<file path="src/rtl/voice_allocator.sv">
// voice_allocator
//   Polyphonic voice allocator feeding per-voice Envelope instances. Accepts
//   decoded MIDI note events over valid/ready, picks a voice slot (retrigger,
//   free slot, oldest releasing, oldest held), and drives one-cycle
//   note_on/note_off pulses plus per-voice note/velocity. envelope_end pulses
//   return releasing voices to the free pool.
//
// Ports
//   clock_50_000_000 : system clock
//   reset            : synchronous active-high reset
//   event_valid/ready: event handshake (ready low while reset is high)
//   event_on         : 1 = note-on, 0 = note-off
//   event_note       : MIDI note number
//   event_velocity   : velocity (note-on with velocity 0 acts as note-off)
//   envelope_end     : per-voice end-of-release pulse
//   voice_note_on    : per-voice one-cycle note-on pulse
//   voice_note_off   : per-voice one-cycle note-off pulse
//   voice_note       : packed per-voice note, voice i at [i*NOTE_WIDTH +: NOTE_WIDTH]
//   voice_velocity   : packed per-voice velocity, same packing
//   voice_gate       : voice is HELD
//   voice_active     : voice is HELD or RELEASING
//   steal            : one-cycle pulse, current note-on stole a busy voice
module voice_allocator #(
    parameter int VOICES         = 4,
    parameter int NOTE_WIDTH     = 7,
    parameter int VELOCITY_WIDTH = 7
) (
    input  logic                               clock_50_000_000,
    input  logic                               reset,
    input  logic                               event_valid,
    output logic                               event_ready,
    input  logic                               event_on,
    input  logic [NOTE_WIDTH-1:0]              event_note,
    input  logic [VELOCITY_WIDTH-1:0]          event_velocity,
    input  logic [VOICES-1:0]                  envelope_end,
    output logic [VOICES-1:0]                  voice_note_on,
    output logic [VOICES-1:0]                  voice_note_off,
    output logic [VOICES*NOTE_WIDTH-1:0]       voice_note,
    output logic [VOICES*VELOCITY_WIDTH-1:0]   voice_velocity,
    output logic [VOICES-1:0]                  voice_gate,
    output logic [VOICES-1:0]                  voice_active,
    output logic                               steal
);

    localparam int AW = (VOICES > 1) ? $clog2(VOICES) : 1;

    typedef enum logic [1:0] {ST_IDLE, ST_LOOKUP, ST_ISSUE} fsm_t;
    typedef enum logic [1:0] {V_FREE, V_HELD, V_REL} vstate_t;

    fsm_t                      r_state;
    fsm_t                      w_next;

    logic                      r_ev_on;
    logic [NOTE_WIDTH-1:0]     r_ev_note;
    logic [VELOCITY_WIDTH-1:0] r_ev_vel;

    vstate_t                   r_vstate [VOICES];
    logic [AW-1:0]             r_age    [VOICES];
    logic [NOTE_WIDTH-1:0]     r_note   [VOICES];
    logic [VELOCITY_WIDTH-1:0] r_vel    [VOICES];

    logic [VOICES-1:0]         r_note_on;
    logic [VOICES-1:0]         r_note_off;
    logic                      r_steal;

    // Target selection candidates
    logic                      w_hit_f,  w_off_f,  w_free_f,  w_rel_f;
    logic [AW-1:0]             w_hit_idx, w_off_idx, w_free_idx, w_rel_idx, w_old_idx;
    logic [AW-1:0]             w_rel_age;
    logic                      w_write;
    logic [AW-1:0]             w_tgt;
    logic                      w_steal;

    // ---------------------------------------------------------------- FSM
    always_ff @(posedge clock_50_000_000) begin
        if (reset) begin
            r_state <= ST_IDLE;
        end else begin
            r_state <= w_next;
        end
    end

    always_comb begin
        w_next = r_state;
        case (r_state)
            ST_IDLE:   if (event_valid) w_next = ST_LOOKUP;
            ST_LOOKUP: w_next = ST_ISSUE;
            ST_ISSUE:  w_next = ST_IDLE;
            default:   w_next = ST_IDLE;
        endcase
    end

    assign event_ready = (r_state == ST_IDLE) && !reset;

    // ----------------------------------------------------- target selection
    // Each scan keeps the first hit so the lowest index wins; the releasing
    // scan keeps the largest age. Ages are a permutation, so when every voice
    // is held exactly one carries age VOICES-1.
    always_comb begin
        w_hit_f    = 1'b0;
        w_off_f    = 1'b0;
        w_free_f   = 1'b0;
        w_rel_f    = 1'b0;
        w_hit_idx  = '0;
        w_off_idx  = '0;
        w_free_idx = '0;
        w_rel_idx  = '0;
        w_old_idx  = '0;
        w_rel_age  = '0;
        for (int unsigned i = 0; i < VOICES; i++) begin
            if (!w_hit_f && r_vstate[i] != V_FREE && r_note[i] == r_ev_note) begin
                w_hit_f   = 1'b1;
                w_hit_idx = AW'(i);
            end
            if (!w_off_f && r_vstate[i] == V_HELD && r_note[i] == r_ev_note) begin
                w_off_f   = 1'b1;
                w_off_idx = AW'(i);
            end
            if (!w_free_f && r_vstate[i] == V_FREE) begin
                w_free_f   = 1'b1;
                w_free_idx = AW'(i);
            end
            if (r_vstate[i] == V_REL && (!w_rel_f || r_age[i] > w_rel_age)) begin
                w_rel_f   = 1'b1;
                w_rel_idx = AW'(i);
                w_rel_age = r_age[i];
            end
            if (r_vstate[i] == V_HELD && r_age[i] == AW'(VOICES - 1)) begin
                w_old_idx = AW'(i);
            end
        end

        w_write = 1'b0;
        w_tgt   = '0;
        w_steal = 1'b0;
        if (r_ev_on) begin
            w_write = 1'b1;
            if (w_hit_f) begin
                w_tgt = w_hit_idx;
            end else if (w_free_f) begin
                w_tgt = w_free_idx;
            end else if (w_rel_f) begin
                w_tgt   = w_rel_idx;
                w_steal = 1'b1;
            end else begin
                w_tgt   = w_old_idx;
                w_steal = 1'b1;
            end
        end else if (w_off_f) begin
            w_write = 1'b1;
            w_tgt   = w_off_idx;
        end
    end

    // ------------------------------------------------------------ datapath
    always_ff @(posedge clock_50_000_000) begin
        if (reset) begin
            r_ev_on    <= 1'b0;
            r_ev_note  <= '0;
            r_ev_vel   <= '0;
            r_note_on  <= '0;
            r_note_off <= '0;
            r_steal    <= 1'b0;
            for (int unsigned i = 0; i < VOICES; i++) begin
                r_vstate[i] <= V_FREE;
                r_age[i]    <= AW'(i);
                r_note[i]   <= '0;
                r_vel[i]    <= '0;
            end
        end else begin
            r_note_on  <= '0;
            r_note_off <= '0;
            r_steal    <= 1'b0;

            if (r_state == ST_IDLE && event_valid) begin
                r_ev_on   <= event_on && (event_velocity != '0);
                r_ev_note <= event_note;
                r_ev_vel  <= event_velocity;
            end

            for (int unsigned i = 0; i < VOICES; i++) begin
                if (envelope_end[i] && r_vstate[i] == V_REL) begin
                    r_vstate[i] <= V_FREE;
                end
            end

            // Placed after the envelope-end loop so the lookup write to the
            // same voice takes precedence.
            if (r_state == ST_LOOKUP && w_write) begin
                if (r_ev_on) begin
                    for (int unsigned j = 0; j < VOICES; j++) begin
                        if (r_age[j] < r_age[w_tgt]) begin
                            r_age[j] <= r_age[j] + 1'b1;
                        end
                    end
                    r_age[w_tgt]     <= '0;
                    r_vstate[w_tgt]  <= V_HELD;
                    r_note[w_tgt]    <= r_ev_note;
                    r_vel[w_tgt]     <= r_ev_vel;
                    r_note_on[w_tgt] <= 1'b1;
                    r_steal          <= w_steal;
                end else begin
                    r_vstate[w_tgt]   <= V_REL;
                    r_note_off[w_tgt] <= 1'b1;
                end
            end
        end
    end

    // ------------------------------------------------------------- outputs
    always_comb begin
        voice_note     = '0;
        voice_velocity = '0;
        voice_gate     = '0;
        voice_active   = '0;
        for (int unsigned i = 0; i < VOICES; i++) begin
            voice_note[i*NOTE_WIDTH +: NOTE_WIDTH]             = r_note[i];
            voice_velocity[i*VELOCITY_WIDTH +: VELOCITY_WIDTH] = r_vel[i];
            voice_gate[i]   = (r_vstate[i] == V_HELD);
            voice_active[i] = (r_vstate[i] != V_FREE);
        end
    end

    assign voice_note_on  = r_note_on;
    assign voice_note_off = r_note_off;
    assign steal          = r_steal;

endmodule

</file>
<file path="config.mk">
export PLATFORM = ihp-sg13g2
export DESIGN_NAME = voice_allocator
export DESIGN_NICKNAME = d
export VERILOG_FILES = /design/src/rtl/voice_allocator.sv
export SDC_FILE = /design/constraint.sdc
export NUM_CORES = 1
export LEC_CHECK = 0
export ABC_AREA = 1
export BUFFER_PORTS_ARGS = -buffer_cell sg13g2_buf_2
export CORE_UTILIZATION = 56
export CTS_CLUSTER_SIZE = 8
export DETAILED_ROUTE_END_ITERATION = 16
export GPL_TIMING_DRIVEN = 1
export MAX_ROUTING_LAYER = Metal4
export PLACE_DENSITY = 0.8
export SLEW_MARGIN = 25
export SYNTH_ARGS = -nofsm -noshare
export SYNTH_HDL_FRONTEND = slang
export SYNTH_SLANG_ARGS = --single-unit
</file>
<file path="constraint.sdc">
create_clock -name clock_50_000_000 -period 2.3 [get_ports clock_50_000_000]
set_input_delay 0.345 -clock clock_50_000_000 [delete_from_list [all_inputs] [get_ports clock_50_000_000]]
set_output_delay 0.345 -clock clock_50_000_000 [all_outputs]
set_load 0.1 [all_outputs]
</file>
==> run summary, run 1 <==
number of tapcells = 0
post-synthesis mux area share = 0%
proportion of layout cells with a drive suffix above 1 = 31.8%
Largest stage delay, worst path = 0.20 ns
Num CTS Buffers = 17
die extent in y = 163 um
max-fanout violation count = 1
drt first pass iters = 4
P_sw = 0.705 mW
critical path's slowest cell = dfrbpq_2
die width = 163 um
Tightest Pin Transition = 0.323 ns
CP Data Required Time = 2.52 ns
Final Hold Viols = 0
largest family of logic cells by synthesized area = simple AND/OR/NAND/NOR gates
synth-to-layout area growth = 31.8%
GR Overflow Total = 0
max-slew violations = 0
H-tree level count = 4
max frequency = 405 MHz
most common cell after layout, fill and taps aside = buf_2
Routed WL = 21.5 mm
largest net degree at the start of global routing = 17
row cnt = 33
syn_area_per_cell = 15.6 um^2
vias in the first global route = 4661
# Max-Cap Violations = 0
Leak = 323 nW
hold crit path type = primary input to register
final worst slack = -0.170 ns
CP Data Arrival Time = 2.69 ns
routed vias = 4834
Worst-Skew Late Latency = 0.34 ns
simple-gate share of the synthesized area = 22.5%
worst reg-to-reg path cell count = 31
commonest cells after routing, fill and taps aside = buf_2 (100), tiehi (98), dfrbpq_1 (82)
PwrDens = 308 nW/um^2
Clk network pwr share = 26.7%
final setup vio count = 61
XOR/XNOR Fraction of Synth Area = 4.91%
R2R Setup Slk = -0.17 ns
crit path time final = 2.47 ns
number of DRC markers in iteration 0 = 393
worst clock skew = 0.00437 ns
setup tns final = -4.64 ns
RSZ-0062 raised after global routing = true
final net count = 875
Boundary Pins = 96
remaining antenna violation count = 0
RR Endpoint = r_age[0][0]$_SDFFE_PP0P_
failing checks = max-fanout violations, negative setup slack
# clock sinks = 98
Slew HR = 87.1%
Reg2Reg Launch Point = r_vstate[0][1]$_SDFFCE_PN0P_
GP Congestion = 0.686
number of diodes = 0
dpl ws = -0.0893 ns
hpwl dp = 15.9 mm
final worst path period share = 107%
Worst VDD drop = 9.88 mV
first-pass GRT wire length = 31.8 mm
Unique masters post-synth = 31
clk root buf = buf_4
Post-CTS Hold Fix Bufs = 0
CP Capture Type = register
via density per instance = 5.59
critical path class = register to register
antenna violations before repair = 0
Comb power frac = 9.5%
full die area = 26500 um^2
Compound-Gate Fraction of Synth Area = 11.8%
sequential share of power = 63.8%
CTS tree = built
Routed WL per cell = 24.8 um
post-synthesis sequential area ratio = 52.4%
Synth Cell Area = 9160 um^2
CP Launch Point = r_vstate[0][1]$_SDFFCE_PN0P_
maximum buffer depth of the clock tree = 2
Worst setup SP type = register
port bufs = 95
CP Max Fanout = 5
clock slew at reported path FFs = 0.04 ns
Worst Setup EP = r_age[0][0]$_SDFFE_PP0P_
FF+latch count, synth = 98
DR DRC count = 0
Initial Utilization = 57.8%
Pint = 3.02 mW
total track usage = 14.9%
post-synthesis cell count = 587
Net Sw Frac = 18.9%
Core Area = 15900 um^2
status = complete, but fails checks
most frequent CP cell = nand2_2
YS warnings = 1
## through the flow
| step | hold slack (ns) | total power [mW] | std cells | util, % | instance area (um^2) |
|---|---|---|---|---|---|
| 2_1_floorplan | 0.266 | 2.60 | 684 | - | 9880 |
| 3_3_place_gp | 0.278 | 2.67 | 784 | 67.6 | 10700 |
| 3_5_place_dp | 0.282 | 2.68 | 784 | 67.6 | 10700 |
| 4_1_cts | 0.173 | 3.67 | 834 | 71.8 | 11400 |
| 5_1_grt | 0.162 | 3.84 | 865 | 76.1 | 12100 |
| 6_report | 0.185 | 3.73 | 865 | 76.1 | 12100 |
## timing repair
| action | in CTS | in global routing |
|---|---|---|
| endpoints found under the setup margin | 42 | 73 |
| setup buffers | 19 | 32 |
| pin swaps | 11 | 28 |
| resized for setup | 9 | 103 |
## critical path: cells and delay by family, from the launching register on
family | cells | cell delay (ns)
AOI/OAI and AO/OA | 1 | 0.07
buffers and inverters | 4 | 0.29
DFF | 1 | 0.20
and+or+nand+nor | 26 | 1.77
## sequential cells by signal, indices dropped and copies added (netlist names)
name / count
voice_note_on: 4
r_age: 8
steal: 1
r_vstate: 8
voice_note_off: 4
r_ev_vel: 7
r_note: 28
r_ev_note: 7
r_vel: 28
r_ev_on: 1
r_state: 2
## Yosys cell counts
library cell  instances  share of area (%)
buf_8                 3               0.77
a22oi_1               1               0.12
nand2_2              25                3.0
inv_1                67                4.0
nand2_1              75                5.9
a21oi_1              32                3.2
inv_4                 1               0.12
nor2_1               41                3.2
and3_1                1               0.14
and2_1                2               0.20
buf_1                11               0.87
nand3_1              36                3.6
nand3b_1              1               0.14
xor2_1               17                2.7
xnor2_1              14                2.2
nor2_2               13                1.5
inv_2                 7               0.55
o21ai_1              81                8.0
nand2b_1              9               0.89
nor4_2                2               0.48
nand4_1               8               0.95
buf_4                10                1.6
or3_2                 1               0.16
a21oi_2               2               0.32
dfrbpq_1             98                 52
a21o_1                1               0.14
tiehi                 1              0.079
nor4_1                5               0.59
buf_2                 5               0.49
nor2b_1              11                1.1
nor3_1                6               0.59
## power by group through the flow
stage | logic [mW] | registers (mW) | clock network (mW)
3_5_place_dp | 0.280 | 2.40 | 0
6_report | 0.353 | 2.38 | 0.997
2_1_floorplan | 0.208 | 2.40 | 0
4_1_cts | 0.292 | 2.37 | 1.00
5_1_grt | 0.381 | 2.38 | 1.08
3_3_place_gp | 0.274 | 2.40 | 0
## cell type report
class | count | area (um^2)
clock buffer | 17 | 392
clock inverter | 14 | 76.2
fill | 670 | 3790
inverter | 75 | 437
multi-input combinational | 384 | 3850
sequential | 98 | 4830
tie | 98 | 711
timing repair buffer | 179 | 1780
## logic make-up after synthesis
logic type                after synthesis
and+or+nand+nor                       236
buffers and inverters                 104
other                                   1
DFF                                    98
xor gates and xnor gates               31
AOI/OAI and AO/OA                     117
## layer usage
metal / vias to the layer above / routed length (um) / track usage (%)
Metal5: - / 0 / -
Metal4: 0 / 1380 / 0.328
Metal3: 246 / 8770 / 16.1
Metal2: 2179 / 11300 / 27.8
Metal1: 2409 / - / -
## how the worst min path moves through the flow
stage	start	to	slack, ns	cells past startpoint
CTS	event_velocity[1]	r_ev_vel[1]$_SDFFE_PP0P_	0.17	3
floorplan	r_state[1]$_SDFFE_PP0P_	r_state[1]$_SDFFE_PP0P_	0.27	1
global placement	r_ev_vel[0]$_SDFFE_PP0P_	r_vel[3][0]$_DFFE_PP_	0.28	2
detailed placement	r_vel[2][4]$_SDFFCE_PN0P_	r_vel[2][4]$_SDFFCE_PN0P_	0.28	2
global route	event_velocity[1]	r_ev_vel[1]$_SDFFE_PP0P_	0.16	3
finish	event_velocity[2]	r_ev_vel[2]$_SDFFE_PP0P_	0.18	3
Power figures use the tool's default switching activity.
==> run 2: changes to the inputs <==
--- a/config.mk
+++ b/config.mk
@@ -7,12 +7,14 @@
 export LEC_CHECK = 0
 export ABC_AREA = 1
 export BUFFER_PORTS_ARGS = -buffer_cell sg13g2_buf_2
-export CORE_UTILIZATION = 56
+export CELL_PAD_IN_SITES_DETAIL_PLACEMENT = 1
+export CELL_PAD_IN_SITES_GLOBAL_PLACEMENT = 2
+export CORE_UTILIZATION = 37
 export CTS_CLUSTER_SIZE = 8
 export DETAILED_ROUTE_END_ITERATION = 16
 export GPL_TIMING_DRIVEN = 1
 export MAX_ROUTING_LAYER = Metal4
-export PLACE_DENSITY = 0.8
+export PLACE_DENSITY = 0.81
 export SLEW_MARGIN = 25
 export SYNTH_ARGS = -nofsm -noshare
 export SYNTH_HDL_FRONTEND = slang
==> run summary, run 2 (synthesis results as in run 1) <==
clock slew at reported path FFs = 0.03 ns
number of diodes = 0
full die area = 37000 um^2
sequential share of power = 54.6%
Design Power = 4.34 mW
failing checks = max-fanout violations, negative setup slack
placed cells = 810
P_sw = 0.791 mW
final instance area = 12500 um^2
final net count = 902
# clock sinks = 98
final std cells w/o fill = 892
Net Sw Frac = 18.2%
Pint = 3.55 mW
status = complete, but fails checks
number of tapcells = 0
Comb power frac = 8.5%
synth-to-layout area growth = 36.7%
final worst path period share = 104%
critical path class = register to register
Core Area = 24300 um^2
final worst slack = -0.0985 ns
# Max-Cap Violations = 0
CTS tree = built
GR Overflow Total = 0
max frequency = 417 MHz
Min Hold Slack = 0.226 ns
Leak = 720 nW
number of DRC markers in iteration 0 = 231
CP Data Arrival Time = 2.59 ns
biggest regs = r_note: 28 flops, r_vel: 28 flops
clk root buf = buf_8
Clk network pwr share = 36.9%
proportion of layout cells with a drive suffix above 1 = 28.4%
first-pass GRT wire length = 35.2 mm
worst clock skew = 0.00896 ns
crit path time final = 2.40 ns
vias in the first global route = 4967
RSZ-0062 raised after global routing = true
Slew HR = 88.8%
H-tree level count = 4
Routed WL per cell = 26.4 um
DR DRC count = 0
remaining antenna violation count = 0
Num CTS Buffers = 17
most common cell after layout, fill and taps aside = buf_2
port bufs = 95
drt first pass iters = 7
commonest cells after routing, fill and taps aside = buf_2 (111), tiehi (98), dfrbpq_1 (83)
dpl ws = -0.197 ns
Core Util, Final = 51.5%
row cnt = 41
Area after DPL = 10900 um^2
max-fanout violation count = 1
Final Hold Viols = 0
setup tns final = -0.761 ns
via density per instance = 5.25
Boundary Pins = 96
total track usage = 11.8%
hold crit path type = primary input to register
Post-CTS Hold Fix Bufs = 0
Routed WL = 23.6 mm
antenna violations before repair = 0
routed vias = 4684
Worst-Skew Late Latency = 0.30 ns
CP Max Fanout = 4
final setup vio count = 31
die width = 192 um
maximum buffer depth of the clock tree = 2
Worst VDD drop = 5.99 mV
PwrDens = 347 nW/um^2
max-slew violations = 0
hpwl dp = 18.3 mm
CP Data Required Time = 2.49 ns
Initial Utilization = 37.7%
CP Capture Type = register
Tightest Pin Transition = 0.281 ns
GP Congestion = 0.638
die extent in y = 192 um
Worst setup SP type = register
largest net degree at the start of global routing = 17
run 2: power by group through the flow:
stage | clock network, mW | registers [mW] | logic (mW)
3_5_place_dp | 0 | 2.39 | 0.306
6_report | 1.60 | 2.37 | 0.368
4_1_cts | 1.63 | 2.37 | 0.324
2_1_floorplan | 0 | 2.40 | 0.208
5_1_grt | 1.70 | 2.37 | 0.406
3_3_place_gp | 0 | 2.39 | 0.300
run 2: path summary, 6_finish.rpt:
check                             from                         to  slack (ns)  cells past startpoint
max reg2reg  r_ev_note[6]$_SDFFE_PP0P_   r_age[2][0]$_SDFFE_PP0P_        -0.1                     23
min reg2reg  r_vel[0][1]$_SDFFCE_PN0P_  r_vel[0][1]$_SDFFCE_PN0P_        0.29                      2
max          r_ev_note[6]$_SDFFE_PP0P_   r_age[2][0]$_SDFFE_PP0P_        -0.1                     23
min                           event_on       r_ev_on$_SDFFE_PP0P_        0.23                      3
run 2: layout make-up:
cell class / count / area (um^2)
clock buffer: 17 / 749
sequential: 98 / 4830
clock inverter: 14 / 76.2
fill: 1729 / 11800
multi-input combinational: 384 / 3740
timing repair buffer: 206 / 1980
tie: 98 / 711
inverter: 75 / 434
run 2: layer usage:
metal | GRT usage [%] | routed length [um] | vias to the layer above
Metal5 | - | 0 | -
Metal4 | 0 | 453 | 0
Metal3 | 13.0 | 9670 | 74
Metal2 | 22.2 | 13400 | 2133
Metal1 | - | - | 2477
run 2: timing repair:
item	in CTS	in global routing
gates cloned	0	0
setup buffers	23	28
pin swaps	9	28
setup endpoints to repair	46	71
resized for setup	12	67
run 2: worst max-delay path, cell delays in order (launching register included):
cell and delay (ns):
dfrbpq_2 0.20, xor2_1 0.11, nor4_2 0.16, nand4_1 0.16, nand2b_2 0.17, buf_1 0.09, buf_2 0.08, buf_1 0.06
buf_1 0.06, buf_1 0.06, buf_1 0.08, nor2b_1 0.08, nor3_2 0.05, nand2_2 0.05, buf_2 0.09, nand3_1 0.16
nor2_1 0.12, nor2_1 0.06, nand2_2 0.06, nand2_1 0.06, o21ai_1 0.07, nand2_2 0.11, a21oi_1 0.10, nor2_2 0.05
==> run 3: changes to the inputs <==
--- a/config.mk
+++ b/config.mk
@@ -6,15 +6,15 @@
 export NUM_CORES = 1
 export LEC_CHECK = 0
 export ABC_AREA = 1
-export BUFFER_PORTS_ARGS = -buffer_cell sg13g2_buf_2
 export CELL_PAD_IN_SITES_DETAIL_PLACEMENT = 1
 export CELL_PAD_IN_SITES_GLOBAL_PLACEMENT = 2
-export CORE_UTILIZATION = 37
+export CORE_UTILIZATION = 40
 export CTS_CLUSTER_SIZE = 8
 export DETAILED_ROUTE_END_ITERATION = 16
+export DONT_BUFFER_PORTS = 1
 export GPL_TIMING_DRIVEN = 1
 export MAX_ROUTING_LAYER = Metal4
-export PLACE_DENSITY = 0.81
+export PLACE_DENSITY = 0.79
 export SLEW_MARGIN = 25
 export SYNTH_ARGS = -nofsm -noshare
 export SYNTH_HDL_FRONTEND = slang
==> run summary, run 3 (synthesis results as in run 1) <==
full die area = 34700 um^2
max-slew violations = 0
proportion of layout cells with a drive suffix above 1 = 20.1%
final worst slack = -0.192 ns
number of DRC markers in iteration 0 = 177
largest net degree at the start of global routing = 17
Initial Utilization = 41.2%
antenna violations before repair = 0
Leak = 623 nW
failing checks = max-fanout violations, negative setup slack
final setup vio count = 56
kind of cell adding the most delay to the critical path = simple AND/OR/NAND/NOR gates
Worst VDD drop = 6.26 mV
critical path's slowest cell = dfrbpq_2
remaining antenna violation count = 0
Post-CTS Hold Fix Bufs = 0
sequential share of power = 55.4%
Worst-Skew Late Latency = 0.31 ns
routed vias = 4492
crit path time final = 2.49 ns
biggest regs = r_note: 28 flops, r_vel: 28 flops
Routed WL = 23.5 mm
PwrDens = 360 nW/um^2
die extent in y = 186 um
CP Data Arrival Time = 2.68 ns
most frequent CP cell = buf_1
first-pass GRT wire length = 34.7 mm
synth-to-layout area growth = 30.8%
# clock sinks = 98
final std cells w/o fill = 829
row cnt = 39
Hold Path Cell Cnt = 1
total track usage = 12.5%
status = complete, but fails checks
Clk network pwr share = 36.9%
Final Hold Viols = 0
Num CTS Buffers = 17
Pint = 3.53 mW
hold crit path type = primary input to register
placed cells = 740
Comb power frac = 7.7%
# Max-Cap Violations = 0
vias in the first global route = 4758
port bufs = 0
Net Sw Frac = 18.0%
die width = 186 um
via density per instance = 5.42
setup tns final = -3.40 ns
worst clock skew = 0.0134 ns
GR Overflow Total = 0
Routed WL per cell = 28.4 um
critical path class = register to register
DR DRC count = 0
Boundary Pins = 96
Buffers & Inverters on Critical Path = 13
commonest cells after routing, fill and taps aside = buf_1 (107), tiehi (98), dfrbpq_1 (88)
Slew HR = 79.8%
clock slew at reported path FFs = 0.03 ns
Tightest Pin Transition = 0.506 ns
CP Capture Type = register
max frequency = 401 MHz
final net count = 839
clk root buf = buf_8
worst reg-to-reg path cell count = 30
max-fanout violation count = 1
maximum buffer depth of the clock tree = 2
R2R Setup Slk = -0.19 ns
Crit path depth = 30
RSZ-0062 raised after global routing = true
H-tree level count = 4
filler cell count in the final layout = 1531
final worst path period share = 108%
Design Power = 4.31 mW
number of tapcells = 0
GP Congestion = 0.641
CP Max Fanout = 5
Worst setup SP type = register
hpwl dp = 18.2 mm
Largest stage delay, worst path = 0.20 ns
CTS tree = built
P_sw = 0.777 mW
Core Area = 22200 um^2
CP Data Required Time = 2.49 ns
most common cell after layout, fill and taps aside = buf_1
drt first pass iters = 4
number of diodes = 0
-- run 3: changes by cell type in the layout (fill, tap and decap cells not counted), moves of 5 or more --
cell and change:
buf_2 -98, buf_1 +33, nand2_1 -14, nand2_2 +14
dfrbpq_1 +5, dfrbpq_2 -5
-- run 3: final timing paths --
kind | from | to
worst max register to register | r_vstate[0][1]$_SDFFCE_PN0P_ | r_age[0][0]$_SDFFE_PP0P_
worst min-delay path | reset | r_state[0]$_SDFFE_PP0P_
worst min register to register | r_ev_vel[3]$_SDFFE_PP0P_ | r_vel[3][3]$_DFFE_PP_
worst max-delay path | r_vstate[0][1]$_SDFFCE_PN0P_ | r_age[0][0]$_SDFFE_PP0P_
-- run 3: final cells by class --
| type | count | area, um^2 | area share (%) |
|---|---|---|---|
| multi-input combinational | 384 | 3780 | 31.5 |
| timing repair buffer | 143 | 1410 | 11.7 |
| sequential | 98 | 4820 | 40.2 |
| clock buffer | 17 | 749 | 6.25 |
| inverter | 75 | 443 | 3.69 |
| clock inverter | 14 | 76.2 | 0.636 |
| tie | 98 | 711 | 5.93 |
-- run 3: worst reg2reg max path: cells and delay by family (launching register included) --
kind / cells / stage delay [ns]
DFF: 1 / 0.20
AOI/OAI and AO/OA: 3 / 0.22
buffers and inverters: 13 / 0.89
and+or+nand+nor: 14 / 1.09
-- run 3: power groups by stage --
stage / clock network, mW / logic [mW] / registers [mW]
after floorplan: 0 / 0.208 / 2.40
after global placement: 0 / 0.267 / 2.41
after detailed placement: 0 / 0.274 / 2.41
after CTS: 1.62 / 0.304 / 2.39
after global routing: 1.69 / 0.367 / 2.39
final: 1.59 / 0.330 / 2.39
-- run 3: stage by stage --
step / area [um^2] / utilization [%] / hold slack (ns) / worst slack [ns]
finish: 12000 / 53.9 / 0.0953 / -0.192
global placement: 10300 / 46.1 / 0.279 / -0.0281
CTS: 11600 / 52.3 / 0.0614 / -0.0784
detailed placement: 10300 / 46.1 / 0.291 / -0.137
floorplan: 9880 / - / 0.266 / 0.0206
global route: 12000 / 53.9 / 0.0649 / -0.384
-- run 3: what timing repair did --
item / CTS / global route
endpoints found under the setup margin: 67 / 76
pin swaps: 21 / 26
setup buffers: 42 / 22
gates resized for setup: 41 / 53
-- run 3: routing by layer --
layer	track usage [%]	wire (um)	part of all wire, %
Metal5	-	0	0
Metal2	23.5	13400	57
Metal3	13.6	9660	41
Metal4	0.142	497	2.1
